<file path="src/rtl/mul_final_adder.sv">
// Slice-serial carry-propagate adder that resolves the compressor tree's sum/carry pair.
// Ports: in_valid_i/in_ready_o/sum_vec_i/cary_vec_i in; out_valid_o/out_ready_i/result_o/cout_o out; busy_o.
module mul_final_adder #(
  parameter int WIDTH = 64,
  parameter int SLICE = 16
) (
  input  logic             clk_i,
  input  logic             rst_i,
  input  logic             in_valid_i,
  output logic             in_ready_o,
  input  logic [WIDTH-1:0] sum_vec_i,
  input  logic [WIDTH-1:0] cary_vec_i,
  output logic             out_valid_o,
  input  logic             out_ready_i,
  output logic [WIDTH-1:0] result_o,
  output logic             cout_o,
  output logic             busy_o
);

  localparam int NSLICE = WIDTH / SLICE;
  localparam int IDXW = (NSLICE > 1) ? $clog2(NSLICE) : 1;
  localparam logic [IDXW-1:0] LAST = IDXW'(NSLICE - 1);

  typedef enum logic [1:0] {
    S_IDLE,
    S_ADD,
    S_DONE
  } state_e;

  state_e            state_q, state_d;
  logic [IDXW-1:0]   idx_q, idx_d;
  logic              carry_q, carry_d;
  logic [WIDTH-1:0]  a_q, a_d;
  logic [WIDTH-1:0]  b_q, b_d;
  logic [WIDTH-1:0]  res_q, res_d;
  logic              cout_q, cout_d;

  logic [SLICE-1:0]  a_sl;
  logic [SLICE-1:0]  b_sl;
  logic [SLICE:0]    s_sum;

  assign a_sl  = a_q[idx_q*SLICE +: SLICE];
  assign b_sl  = b_q[idx_q*SLICE +: SLICE];
  assign s_sum = {1'b0, a_sl} + {1'b0, b_sl}
               + {{SLICE{1'b0}}, carry_q};

  always_comb begin
    state_d = state_q;
    idx_d   = idx_q;
    carry_d = carry_q;
    a_d     = a_q;
    b_d     = b_q;
    res_d   = res_q;
    cout_d  = cout_q;
    unique case (state_q)
      S_IDLE: begin
        if (in_valid_i) begin
          a_d     = sum_vec_i;
          b_d     = cary_vec_i;
          idx_d   = '0;
          carry_d = 1'b0;
          state_d = S_ADD;
        end
      end
      S_ADD: begin
        res_d[idx_q*SLICE +: SLICE] = s_sum[SLICE-1:0];
        carry_d = s_sum[SLICE];
        idx_d   = idx_q + 1'b1;
        if (idx_q == LAST) begin
          cout_d  = s_sum[SLICE];
          idx_d   = '0;
          state_d = S_DONE;
        end
      end
      S_DONE: begin
        if (out_ready_i) state_d = S_IDLE;
      end
      default: state_d = S_IDLE;
    endcase
  end

  always_ff @(posedge clk_i) begin
    if (rst_i) begin
      state_q <= S_IDLE;
      idx_q   <= '0;
      carry_q <= 1'b0;
      a_q     <= '0;
      b_q     <= '0;
      res_q   <= '0;
      cout_q  <= 1'b0;
    end else begin
      state_q <= state_d;
      idx_q   <= idx_d;
      carry_q <= carry_d;
      a_q     <= a_d;
      b_q     <= b_d;
      res_q   <= res_d;
      cout_q  <= cout_d;
    end
  end

  // Ready is gated by reset so no pair is handed over while it is held.
  assign in_ready_o  = (state_q == S_IDLE) && !rst_i;
  assign out_valid_o = (state_q == S_DONE);
  assign busy_o      = (state_q == S_ADD) || (state_q == S_DONE);
  assign result_o    = res_q;
  assign cout_o      = cout_q;

endmodule

</file>
<file path="config.mk">
export PLATFORM = ihp-sg13g2
export DESIGN_NAME = mul_final_adder
export DESIGN_NICKNAME = d
export VERILOG_FILES = /design/src/rtl/mul_final_adder.sv
export SDC_FILE = /design/constraint.sdc
export NUM_CORES = 1
export LEC_CHECK = 0
export ABC_AREA = 1
export BUFFER_PORTS_ARGS = -buffer_cell sg13g2_buf_2
export CAP_MARGIN = 30
export CORE_MARGIN = 25
export CORE_UTILIZATION = 45
export DETAILED_ROUTE_END_ITERATION = 12
export PLACE_DENSITY = 0.79
export SETUP_SLACK_MARGIN = 0.2
export SLEW_MARGIN = 20
export SYNTH_ARGS = -nofsm -noshare
export SYNTH_HDL_FRONTEND = slang
export SYNTH_SLANG_ARGS = --single-unit
</file>
<file path="constraint.sdc">
create_clock -name clk_i -period 2.3 [get_ports clk_i]
set_input_delay 0.115 -clock clk_i [delete_from_list [all_inputs] [get_ports clk_i]]
set_output_delay 0.115 -clock clk_i [all_outputs]
set_load 0.01 [all_outputs]
</file>
======== Word-level counts from Yosys, hierarchy flattened ========
Index checks and enable logic that the tools add are counted.
cells by class
  add/sub/neg operators ................... 4
  equal/unequal tests ..................... 6
  shifts and indexed selects .............. 4
  multiplexer cells ....................... 10
  reductions and logical operators ........ 9
operator list
  kind                      count
  $shiftx 64x7->16          2
  $bwmux 64                 1
  $shift 16x34->64 const A  1
  $shiftx 16x34->64         1
  $neg 6->34                1
  $add 16x16->17            1
  $add 17x1->17             1
  $mux 2                    5
  $pmux 2 s3                1
  $reduce_and 2->1          3
  $eq 2x2->1 const B        2
  $ne 2x2->1 const B        2
  $pmux 2 s2                1
  $reduce_and 3->1          1
  $add 2x1->2 const B       1
  $eq 2x1->1 const B        1
  $logic_not 2->1           1
  $ne 2x1->1 const B        1
  $pmux 1 s2                1
  $reduce_bool 2->1         1
  $logic_and 1x1->1         1
  $logic_not 1->1           1
  $logic_or 1x1->1          1
  $mux 1                    1
storage, ports and cells
  register bits ........................... 198
  output and inout bits ................... 68
  logic and storage cells ................. 40

======== Longest topological paths before layout ========
Gate-level depths: netlist (run 1).
  depth after elaboration ................. 5
  mapped depth ............................ 29
  gate-level depth less buffers ........... 28

======== Worst setup path before layout (run 1) ========
No wires, ideal clock.
  kind .................................... register to register
  start ................................... reg idx_q[0]
  end ..................................... reg res_q[63] (netlist: result_o[63])
  setup time .............................. 0.122 ns
  data arrival time ....................... 1.846 ns
  data required time ...................... 2.178 ns
  path slack .............................. 0.332 ns
  stages on the path, launching flop included .. 28
  buffers on the path ..................... 2
  cells stage by stage .................... dfrbpq_1 > buf_16 > nor2_2 > buf_8 > nand2_2 > and2_1 > nand2_1 > nand2_2 > nand2_2 > o21ai_1 > nand2_2 > nand2_2 > nand2_2 > nand2_2 > nand2_2 > nand2_2 > nand3_1 > nand2_2 > nand2_2 > nand2_2 > nand2_2 > nand2_2 > nand3_1 > nand2_2 > nand3_1 > nand3_1 > nand2_2 > a21oi_2
on the way
  word-level cells in the longest chain between the ends .. 5
  elaborated cells between the ends (all ways) .. 8
  those cells by class .................... add/sub (3); shift (4); mux (1)
RTL lines
  item                                        line    text
  start: declaration                          31      logic [IDXW-1:0] idx_q, idx_d;
  start signal: assignment                    93      idx_q <= idx_d;
  $shiftx 64x7->16, on equally long branches  42, 43
  $add 16x16->17                              44      assign s_sum = {1'b0, a_sl} + {1'b0, b_sl}
  $add 17x1->17                               45      + {{SLICE{1'b0}}, carry_q};
  $shiftx 16x34->64                           66      res_d[idx_q*SLICE +: SLICE] = s_sum[SLICE-1:0];
  $bwmux 64 (*)                               66
  end signal: assignment                      97      res_q <= res_d;
  end: declaration                            35      logic [WIDTH-1:0] res_q, res_d;
Mark *: on every way between the ends. The rest lies on a longest branch, timed or not.
A chain may end at the register's enable or synchronous reset.

======== Worst setup path in the final report (run 1) ========
  start ................................... reg idx_q[1]
  end ..................................... reg res_q[19] (netlist: result_o[19])
Same word-level chain as after synthesis.

==> Implementation_results.wiki, run 1 <==
{| class="wikitable"
! Metric !! Value
|-
| Outcome || complete, but fails checks
|-
| Worst min path class || in2reg
|-
| Global-route wire length before repair || 73,500 µm
|-
| Number of global-route vias before repair || around 9,900
|-
| Routed Metal4 length || 4640 µm
|-
| Number of max-fanout violations in the final report || 1
|-
| Reported net switching power || 1.79 mW
|-
| Max-slew violation count || 0
|-
| Gr ovfl total || 0
|-
| Synth-to-Final Area Change || 45.9%
|-
| ANT cells || 0
|-
| Worst Tran Pin Value || 694 ps
|-
| Tapcell Cnt || 0
|-
| Global router's overall resource usage || 10.6%
|-
| Leading cell types by total area after synthesis || sg13g2_dfrbpq_1 56%, sg13g2_o21ai_1 11%, sg13g2_a21oi_1 11%, sg13g2_inv_1 4.3%, sg13g2_a22oi_1 3.0%
|-
| Post-layout util || about two thirds
|-
| Clock Skews || 17.5 ps
|-
| 1st-pass router iterations || 5
|-
| Clock latency at the later pin of the worst-skew pair || 380 ps
|-
| Dpl hpwl || 34,000 µm
|-
| Net count reported at finish || 1,861
|-
| Clk Tree Root Cell || sg13g2_buf_8
|-
| TritonCTS buffer count || 49
|-
| Die span in y || 245 µm
|-
| Vias per Instance || 5.73
|-
| Count leader, synth || sg13g2_o21ai_1
|-
| Starting density of the core || 45.7%
|-
| Non-filler cells in the finished layout || 1,733
|-
| Part of the total power dissipated in the clock network || 34.1%
|-
| Antenna violations before repair || 0
|-
| Sw frac || 19.3%
|-
| Finished layout cell area || 25,100 µm²
|-
| Cell taking the most area after synthesis || sg13g2_dfrbpq_1
|-
| Register area share after synthesis || 56.5%
|-
| Area of the mapped netlist || 17,200 µm²
|-
| Routed wire per std cell || 28.7 µm
|-
| Buffers on Ports || 199
|-
| Die boundary width || 245 µm
|-
| Top-level port count || 200
|-
| Number of endpoints failing setup at the final stage || 0
|-
| Drt first-iter violations || around 800
|-
| RePlAce Congestion || 0.550
|-
| Number of stages on the worst hold path || 3
|-
| Worst path required time || roughly 2500 ps
|-
| Flip-flop and latch area || 9700 µm²
|-
| Die Area || 60,200 µm²
|-
| Fillers || 1,705
|-
| Post-layout power || a little over 9 mW
|-
| Count of yosys warnings during synthesis || 1
|-
| Register clock-pin slew on the reported worst setup and hold paths || 30 ps
|-
| Gate power share || 11.8%
|-
| Critical Path Fanout Max || 6
|-
| Areal power density over the cells || 370 nW/µm²
|-
| RSZ-0062 raised after global routing || yes
|-
| Synth Area per Inst || 16.2 µm²
|-
| Seq pwr share || 54.1%
|-
| Maximum number of pins on one net before global-route repair || 17
|-
| Gate Count Post-Synth || 1,061
|-
| Min Tclk post-route || 2210 ps
|-
| Crit. End Element || register
|-
| Most common flop cell mapped by yosys || sg13g2_dfrbpq_1
|-
| Maximum buffer depth of the clock tree || 3
|-
| Distinct cell type count after synthesis || 30
|-
| Reported max-cap violation count || 0
|-
| Depth of the worst register-to-register path || 22
|-
| VDD IR-drop max || 5.53 mV
|-
| Internal Pwr Total || 7.49 mW
|-
| Final WL || ~50,000 µm
|-
| Worst path cell trace || nor2_2, buf_8, nand2_2, o21ai_1, nor2_1, nand2_2, nand2_2, o21ai_1, nand2_2, nand2_2, buf_1, buf_1, buf_1, buf_1, buf_1, buf_1, buf_1, buf_1, buf_1, buf_1, xnor2_1, a21oi_1
|-
| Length of routed Metal3 wiring || 20,400 µm
|-
| H-tree level count || 5
|-
| Via count of the routed design || 9,930
|-
| Timing-limited maximum frequency || between 0.4 and 0.5 GHz
|-
| Clock sink total || 198
|-
| Routed length on Metal2 || 24,700 µm
|-
| Fraction of layout instances using a drive strength above 1 || 21.4%
|-
| CP Launch Type || register
|-
| Post-route clock period utilization || ~96%
|-
| # DRC || 0
|-
| Area fraction of the dominant cell type after synthesis || 56.5%
|-
| Antenna viol nets, final || 0
|-
| Placed cell count || 1,502
|-
| Floorplan row count || 51
|-
| Synth top cells by count || 206 x sg13g2_o21ai_1, 202 x sg13g2_a21oi_1, 198 x sg13g2_dfrbpq_1, 136 x sg13g2_inv_1, 71 x sg13g2_buf_1
|-
| Highest cell delay on the worst timing path || approximately 230 ps
|-
| Highest metal layer with signal wires || Metal5
|-
| Instance area after placement || 20,700 µm²
|-
| Data arrival at the endpoint of the critical path || 2440 ps
|-
| Slew Limit Headroom || between 70% and 80%
|-
| Leakage || 997 nW
|-
| Critical Path Slowest Stage Cell || sg13g2_dfrbpq_2
|-
| Cell occurring most often along the worst timing path || sg13g2_buf_1
|-
| Multi-input combinational cell area || 6150 µm²
|-
| Critical Setup Path Class || reg2reg
|-
| Register bit count reported by yosys || just under 200
|-
| Floorplan core area || 37,600 µm²
|-
| Final Hold Fails || 0
|-
| Failing checks || max-fanout violations
|-
| Clock tree from TritonCTS || built
|}
-- through the flow --
step                setup slack (ps)  hold slack (ps)  setup TNS (ps)
CTS                              152             2.88               0
finish                          92.4             32.4               0
detailed placement             -56.8              281            -162
global route                   -98.6             1.32           -1090
floorplan                        332              254               0
global placement                93.5              276               0
-- layer usage --
| layer | vias up | global-route usage (%) |
|---|---|---|
| Metal5 | - | 0 |
| Metal1 | 4865 | - |
| Metal2 | 4529 | 26.9 |
| Metal3 | 527 | 15.6 |
| Metal4 | 9 | 1.36 |
-- worst max-delay path: cells and delay by family, from the launching register on --
kind | cells | cell delay, ps
buffers and inverters | 11 | 800
AND/OR/NAND/NOR | 7 | 460
AO/OA/AOI/OAI | 3 | 330
flip-flops | 1 | 230
XOR/XNOR | 1 | 230
-- final timing paths --
| check | start | slack (ps) | endpoint |
|---|---|---|---|
| worst max register to register | idx_q[1] | 90 | result_o[19] |
| worst min register to register | a_q[2] | 290 | a_q[2] |
| worst max-delay path | idx_q[1] | 90 | result_o[19] |
| worst min-delay path | sum_vec_i[38] | 30 | a_q[38] |
-- registers in the layout (all words and copies together) (netlist names) --
name / count
result_o: 64
idx_q: 2
a_q: 64
cout_o: 1
b_q: 64
state_q: 2
carry_q: 1
-- timing repair --
item,CTS,global route
hold buffers,128,0
resized for setup,21,40
pin swaps,26,22
setup buffers,26,22
hold endpoints to repair,131,0
setup endpoints to repair,35,42
-- power groups by stage --
stage               Combinational, mW  Clock (mW)  Sequential (mW)
global placement                0.798           0             5.05
detailed placement              0.821           0             5.06
finish                           1.10        3.16             5.03
floorplan                       0.489           0             5.04
global route                     1.20        3.32             5.04
CTS                              1.00        3.15             5.02
-- cells in the final DEF (no fill, tap or decap), drive strengths merged --
master         n
o21ai        206
xnor2         13
tiehi        198
buf          419
a21oi        207
a22oi         48
or2            5
nand2b         7
dfrbpq       198
and3           1
nor2          33
nor4           1
inv          147
nand2         80
dlygate4sd3  128
nor2b          4
nor3           1
xor2           5
and2          18
nand3         14
-- final cells by class --
cell class | instances | share of cell area (%)
inverters | 141 | 3.21
repair buffers | 498 | 21.7
clock inverters | 6 | 0.130
multi-input cells | 643 | 24.5
tie cells | 198 | 5.73
clock buffers | 49 | 6.00
flip-flops and latches | 198 | 38.7
-- kinds of logic after synthesis --
group | count (synthesis) | share of synthesized area [%]
AOI/OAI and AO/OA | 461 | 25.0
xor gates and xnor gates | 18 | 1.52
buffers and inverters | 219 | 8.71
DFF | 198 | 56.5
other | 1 | 0.0422
and+or+nand+nor | 164 | 8.27
No activity file was read; power rests on OpenSTA's default activity.
==> run 2, diff against run 1 <==
- CORE_MARGIN: 25 -> not set
- PLACE_DENSITY: 0.79 -> 0.68
- clock period: 2.3 -> 2.5 ns (I/O delays scaled with it)
==> Implementation_results.wiki, run 2 (synthesized netlist as in run 1, its figures left out) <==
{| class="wikitable"
! Metric !! Value
|-
| Gr ovfl total || 0
|-
| Antenna viol nets, final || 0
|-
| Dpl hpwl || 32,400 µm
|-
| Critical Setup Path Class || reg2reg
|-
| Vias per Instance || 5.46
|-
| Number of global-route vias before repair || 9,309
|-
| Highest cell delay on the worst timing path || 250 ps
|-
| Leakage || 1010 nW
|-
| Kind of cell adding the most delay to the critical path || simple AND/OR/NAND/NOR gates
|-
| Number of endpoints failing setup at the final stage || 0
|-
| Outcome || complete, but fails checks
|-
| Max-slew violation count || 0
|-
| # DRC || 0
|-
| Starting density of the core || 45.7%
|-
| Floorplan row count || about 50
|-
| TritonCTS buffer count || 49
|-
| Buffers on Ports || 199
|-
| RSZ-0062 raised after global routing || yes
|-
| Count of buffer and inverter cells on the critical path || 2
|-
| Part of the total power dissipated in the clock network || around a third
|-
| Critical Path Slowest Stage Cell || sg13g2_dfrbpq_2
|-
| Die Area || 53,100 µm²
|-
| Slew Limit Headroom || between 80% and 90%
|-
| Data arrival at the endpoint of the critical path || 2450 ps
|-
| Fraction of layout instances using a drive strength above 1 || 19.2%
|-
| Timing-limited maximum frequency || 0.453 GHz
|-
| 1st-pass router iterations || 5
|-
| Reported max-cap violation count || 0
|-
| Top-level port count || 200
|-
| Seq pwr share || between 50% and 60%
|-
| Worst min path class || in2reg
|-
| Register clock-pin slew on the reported worst setup and hold paths || about 30 ps
|-
| Post-route clock period utilization || 88.2%
|-
| Routed wire per std cell || 25.5 µm
|-
| Final Hold Fails || 0
|-
| Final WL || around 43,000 µm
|-
| Total Negative Setup Slacks || 0 ps
|-
| Placed cell count || 1,494
|-
| Clock tree from TritonCTS || built
|-
| Areal power density over the cells || 344 nW/µm²
|-
| Net count reported at finish || 1,822
|-
| CP Launch Type || register
|-
| Drt first-iter violations || 574
|-
| Min Tclk post-route || 2210 ps
|-
| Failing checks || max-fanout violations
|-
| Die span in y || 230 µm
|-
| Maximum buffer depth of the clock tree || 3
|-
| Tapcell Cnt || 0
|-
| Die boundary width || 230 µm
|-
| Routed length on Metal2 || approximately 23,000 µm
|-
| Sw frac || 18.6%
|-
| Length of routed Metal3 wiring || 18,100 µm
|-
| Cell occurring most often along the worst timing path || sg13g2_nand2_2
|-
| Via count of the routed design || between 9,000 and 10,000
|-
| Non-filler cells in the finished layout || approximately 1,700
|-
| Internal Pwr Total || 6.84 mW
|-
| ANT cells || 0
|-
| Floorplan core area || 37,600 µm²
|-
| Clock Skews || about 7.4 ps
|-
| Critical Path Fanout Max || 8
|-
| Number of max-fanout violations in the final report || 1
|-
| Worst path required time || 2740 ps
|-
| Clock latency at the later pin of the worst-skew pair || 370 ps
|-
| H-tree level count || 5
|-
| Maximum number of pins on one net before global-route repair || 17
|-
| Global-route wire length before repair || about 66,000 µm
|-
| Synth-to-Final Area Change || 42.3%
|-
| Crit. End Element || register
|-
| Gate power share || about 11%
|-
| Global router's overall resource usage || a little over a tenth
|-
| Antenna violations before repair || 0
|-
| Commonest non-fill, non-tap cells in the layout || 221 x sg13g2_buf_2, 206 x sg13g2_o21ai_1, 200 x sg13g2_a21oi_1
|-
| Routed Metal4 length || roughly 2000 µm
|-
| Reg-to-reg slack, setup || 290 ps
|-
| Clk Tree Root Cell || sg13g2_buf_8
|-
| VDD IR-drop max || 11.5 mV
|-
| Leading cell type in the layout, fill and taps excluded || sg13g2_buf_2
|-
| Reported net switching power || roughly 1.6 mW
|-
| Clock sink total || 198
|-
| Worst Tran Pin Value || 495 ps
|-
| RePlAce Congestion || 0.564
|}
[run 2: cell count changes in the layout (fill, tap and decap cells not counted)]
cell                  delta
sg13g2_a21oi_2          -21
sg13g2_nand2b_2          -1
sg13g2_nor2_2            -2
sg13g2_nor2_1            +2
sg13g2_buf_4             -3
sg13g2_dlygate4sd3_1     +2
sg13g2_a21oi_1          +21
sg13g2_nand2_1           +3
sg13g2_nand2b_1          +1
sg13g2_buf_8            -12
sg13g2_buf_1            -24
sg13g2_nand2_2           -3
sg13g2_buf_2             -2
[run 2: layer usage]
| layer | GRT usage (%) | up-vias | share of wire, % |
|---|---|---|---|
| Metal2 | 27.4 | 4206 | 53 |
| Metal4 | 0.302 | 2 | 4.7 |
| Metal3 | 16.1 | 255 | 42 |
| Metal5 | 0 | - | 0.0070 |
| Metal1 | - | 4788 | - |
[run 2: cell type report]
class / instances / area (µm²)
fill: 1815 / 13100
sequential: 198 / 9700
multi-input combinational: 643 / 6010
timing repair buffer: 459 / 4960
clock buffer: 49 / 1500
tie: 198 / 1440
inverter: 141 / 806
clock inverter: 6 / 32.7
[run 2: worst min-delay path: stages]
cell	delay (ps)
sg13g2_buf_2	60
sg13g2_o21ai_1	120
sg13g2_nand2_1	60
sg13g2_a21oi_1	60
[run 2: through the flow]
stage	utilization (%)	hold slack [ps]	power, mW	instance area (µm²)	setup slack (ps)
3_5_place_dp	54.8	278	5.40	20600	105
3_3_place_gp	54.8	276	5.38	20600	228
6_report	65.1	87.4	8.41	24500	295
5_1_grt	65.1	84.3	8.67	24500	126
2_1_floorplan	-	264	5.09	18600	532
4_1_cts	64.6	58.8	8.40	24300	240
[run 2: power groups by stage]
stage,clock [mW],sequential (mW),combinational (mW)
2_1_floorplan,0,4.64,0.450
3_3_place_gp,0,4.66,0.723
3_5_place_dp,0,4.66,0.736
4_1_cts,2.91,4.63,0.866
5_1_grt,3.03,4.64,1.00
6_report,2.87,4.63,0.906
[run 2: what timing repair did]
action	CTS	global route
setup buffers	4	11
endpoints found under the setup margin	13	27
hold buffers	130	0
gates resized for setup	4	19
pin swaps	3	15
gates cloned	0	0
endpoints found under the hold margin	133	0
[run 2: worst paths after layout]
check                                    end  startpoint  cells after the start
worst max register to register  result_o[30]    idx_q[0]                     25
worst min-delay path                idx_q[1]  in_valid_i                      4
worst max-delay path            result_o[30]    idx_q[0]                     25
worst min register to register       b_q[12]     b_q[12]                      2
==> run 3, diff against run 2 <==
- ABC_AREA: 1 -> 0
==> Implementation_results.wiki, run 3 <==
{| class="wikitable"
! Metric !! Value
|-
| Die boundary width || 236 µm
|-
| Clock sink total || 198
|-
| Routed Metal4 length || 1140 µm
|-
| Leakage || ~1100 nW
|-
| Global router's overall resource usage || about a tenth
|-
| Worst min path class || reg2reg
|-
| Top-level port count || 200
|-
| Drt first-iter violations || 585
|-
| Register clock-pin slew on the reported worst setup and hold paths || 30 ps
|-
| Post-route clock period utilization || 86.0%
|-
| Number of max-fanout violations in the final report || 1
|-
| Commonest non-fill, non-tap cells in the layout || 333 x sg13g2_nand2_1, 209 x sg13g2_buf_2, 198 x sg13g2_dfrbpq_1, 198 x sg13g2_tiehi, 175 x sg13g2_a21oi_1
|-
| Dpl hpwl || approximately 32,000 µm
|-
| Slew Limit Headroom || 85.0%
|-
| Synth-to-Final Area Change || 38.1%
|-
| Worst path cell trace || buf_1, buf_1, mux4_1, nand2_1, a21oi_1, a221oi_1, nor3_1, a22oi_1, nor4_2, buf_2, nor2_1, nor2_1
|-
| Capture instance of the worst register-to-register path || result_o[31]
|-
| Outcome || complete, but fails checks
|-
| Clock latency at the later pin of the worst-skew pair || 380 ps
|-
| Gr ovfl total || 0
|-
| Leading cell types by total area after synthesis || sg13g2_dfrbpq_1 53%, sg13g2_nand2_1 13%, sg13g2_a21oi_1 8.7%, sg13g2_mux4_1 6.7%, sg13g2_buf_1 2.7%
|-
| Die Area || 55,800 µm²
|-
| Count of yosys warnings during synthesis || 1
|-
| Tapcell Cnt || 0
|-
| Areal power density over the cells || 325 nW/µm²
|-
| Share of synthesized cell area in and, or, nand and nor gates || 20.6%
|-
| Fillers || between 1,500 and 2,000
|-
| Count of buffer and inverter cells on the critical path || 3
|-
| Reg-to-reg slack, setup || 350 ps
|-
| Net count reported at finish || between 1,500 and 2,000
|-
| Buffers on Ports || 199
|-
| Crit. End Element || register
|-
| RePlAce Congestion || approximately 0.53
|-
| Final WS setup || around 350 ps
|-
| Register bit count reported by yosys || 198
|-
| Min Tclk post-route || 2150 ps
|-
| # DRC || 0
|-
| Leading cell type in the layout, fill and taps excluded || sg13g2_nand2_1
|-
| Count leader, synth || sg13g2_nand2_1
|-
| RSZ-0062 raised after global routing || yes
|-
| Starting density of the core || roughly 46%
|-
| Most common flop cell mapped by yosys || sg13g2_dfrbpq_1
|-
| Antenna violations before repair || 0
|-
| Vias per Instance || roughly 5.4
|-
| Reported max-cap violation count || 0
|-
| Fraction of layout instances using a drive strength above 1 || 16.7%
|-
| Total Negative Setup Slacks || 0 ps
|-
| Cell taking the most area after synthesis || sg13g2_dfrbpq_1
|-
| Final WL || 43,100 µm
|-
| Antenna viol nets, final || 0
|-
| Length of routed Metal3 wiring || 19,600 µm
|-
| Depth of the worst register-to-register path || 12
|-
| Final Hold Fails || 0
|-
| Compound-Gate Fraction of Synth Area || between 10% and 20%
|-
| Hold worst-path end || result_o[50]
|-
| ANT cells || 0
|-
| RR Startpoint || idx_q[1]
|-
| Register area share after synthesis || between 50% and 60%
|-
| TritonCTS buffer count || 49
|-
| Clock tree from TritonCTS || built
|-
| Global-route wire length before repair || 65,200 µm
|-
| Kind of cell adding the most delay to the critical path || simple AND/OR/NAND/NOR gates
|-
| Worst path required time || about 2700 ps
|-
| Worst Tran Pin Value || 377 ps
|-
| Via count of the routed design || 9,140
|-
| Area fraction of the dominant cell type after synthesis || 53.3%
|-
| Distinct cell type count after synthesis || 38
|-
| Area of the mapped netlist || 18,200 µm²
|-
| Floorplan row count || 52
|-
| Critical Path Fanout Max || 7
|-
| Failing checks || max-fanout violations
|-
| Data arrival at the endpoint of the critical path || ~2400 ps
|-
| Source of the worst hold timing path || result_o[50]
|-
| Routed length on Metal2 || roughly 22,000 µm
|-
| Max-slew violation count || 0
|-
| Timing-limited maximum frequency || 0.465 GHz
|-
| Dominant combinational cell family by area after synthesis || simple AND/OR/NAND/NOR gates
|-
| Worst slack at placement || approximately 200 ps
|-
| Number of global-route vias before repair || 9,654
|-
| CP Launch Type || register
|-
| Number of stages on the worst hold path || 2
|-
| 1st-pass router iterations || 5
|-
| Routed wire per std cell || 25.7 µm
|-
| Critical Path Slowest Stage Cell || sg13g2_dfrbpq_1
|-
| Clk Tree Root Cell || sg13g2_buf_8
|-
| Synth Area per Inst || 17.0 µm²
|-
| Clock Skews || 16.4 ps
|-
| Highest cell delay on the worst timing path || 310 ps
|-
| Die span in y || 236 µm
|-
| Gate Count Post-Synth || 1,070
|-
| Synth top cells by count || 333 x sg13g2_nand2_1, 198 x sg13g2_dfrbpq_1, 175 x sg13g2_a21oi_1, 68 x sg13g2_buf_1, 63 x sg13g2_nor2_1
|-
| Post-layout util || 63.8%
|-
| Xor and xnor fraction of the mapped netlist area || 2.31%
|-
| VDD IR-drop max || between 10 and 15 mV
|-
| Critical Setup Path Class || reg2reg
|-
| Maximum buffer depth of the clock tree || 3
|-
| Maximum number of pins on one net before global-route repair || 17
|-
| H-tree level count || 5
|-
| Number of endpoints failing setup at the final stage || 0
|-
| Post-synthesis mux area share || around 6.7%
|-
| Floorplan core area || 39,400 µm²
|-
| Post-layout power || between 8 and 9 mW
|}
-- run 3: cell count changes after synthesis, moves of 11 or more --
cell	before	now
sg13g2_a21oi_1	202	175
sg13g2_nor3_1	1	17
sg13g2_nor2_1	27	63
sg13g2_nand2_1	54	333
sg13g2_and2_1	18	7
sg13g2_mux4_1	0	32
sg13g2_inv_1	136	9
sg13g2_nand2_2	26	2
sg13g2_a22oi_1	48	6
sg13g2_o21ai_1	206	43
-- run 3: power by group --
group          total, mW  internal (mW)  switching [mW]
Clock               2.88           1.91           0.976
Combinational      0.776          0.377           0.398
Sequential          4.52           4.46          0.0541
Total               8.18           6.75            1.43
-- run 3: worst register-to-register path: cells and delay by family (launching register included) --
| family | cells | stage delay [ps] |
|---|---|---|
| and+or+nand+nor | 5 | 590 |
| buffers and inverters | 3 | 570 |
| AOI/OAI and AO/OA | 3 | 300 |
| muxes | 1 | 240 |
| DFF | 1 | 310 |
-- run 3: layout make-up --
type                            instances  area, µm²  share of cell area [%]
Clock buffer                           49       1500                    5.98
Clock inverter                          6       32.7                   0.130
Inverter                                9       49.0                   0.195
Multi-Input combinational cell        776       7600                    30.2
Sequential cell                       198       9700                    38.6
Tie cell                              198       1440                    5.71
Timing Repair Buffer                  442       4830                    19.2
-- run 3: cell families after synthesis --
group / after synthesis
other: 1
AOI/OAI and AO/OA: 236
buffers and inverters: 95
DFF: 198
xor gates and xnor gates: 29
and+or+nand+nor: 479
muxes: 32
-- run 3: metal layers --
metal / track usage [%] / part of all wire, %
Metal2: 23.9 / 52
Metal3: 16.7 / 46
Metal4: 0.320 / 2.6
Metal5: 0 / 0
-- run 3: what timing repair did --
action / 4_1_cts / 5_1_grt
setup buffers: 2 / 8
pin swaps: 0 / 6
hold endpoints to repair: 132 / 0
setup endpoints to repair: 2 / 38
gates resized for setup: 0 / 2
hold buffers: 131 / 0
-- run 3: worst max path at each step --
stage          startpoint            to  slack, ps  cells after the start
5_1_grt          idx_q[1]  result_o[15]        180                     12
2_1_floorplan    idx_q[0]       carry_q        720                     12
6_report         idx_q[1]  result_o[31]        350                     12
3_5_place_dp     idx_q[0]   result_o[9]        210                     12
3_3_place_gp     idx_q[0]   result_o[9]        240                     12
4_1_cts          idx_q[0]  result_o[62]        240                     10
-- run 3: per-stage QoR --
step	hold WS (ps)	instance area, µm²	std cells
2_1_floorplan	231	19600	1267
3_3_place_gp	281	21400	1482
3_5_place_dp	290	21400	1482
4_1_cts	273	25100	1670
5_1_grt	254	25100	1678
6_report	296	25100	1678
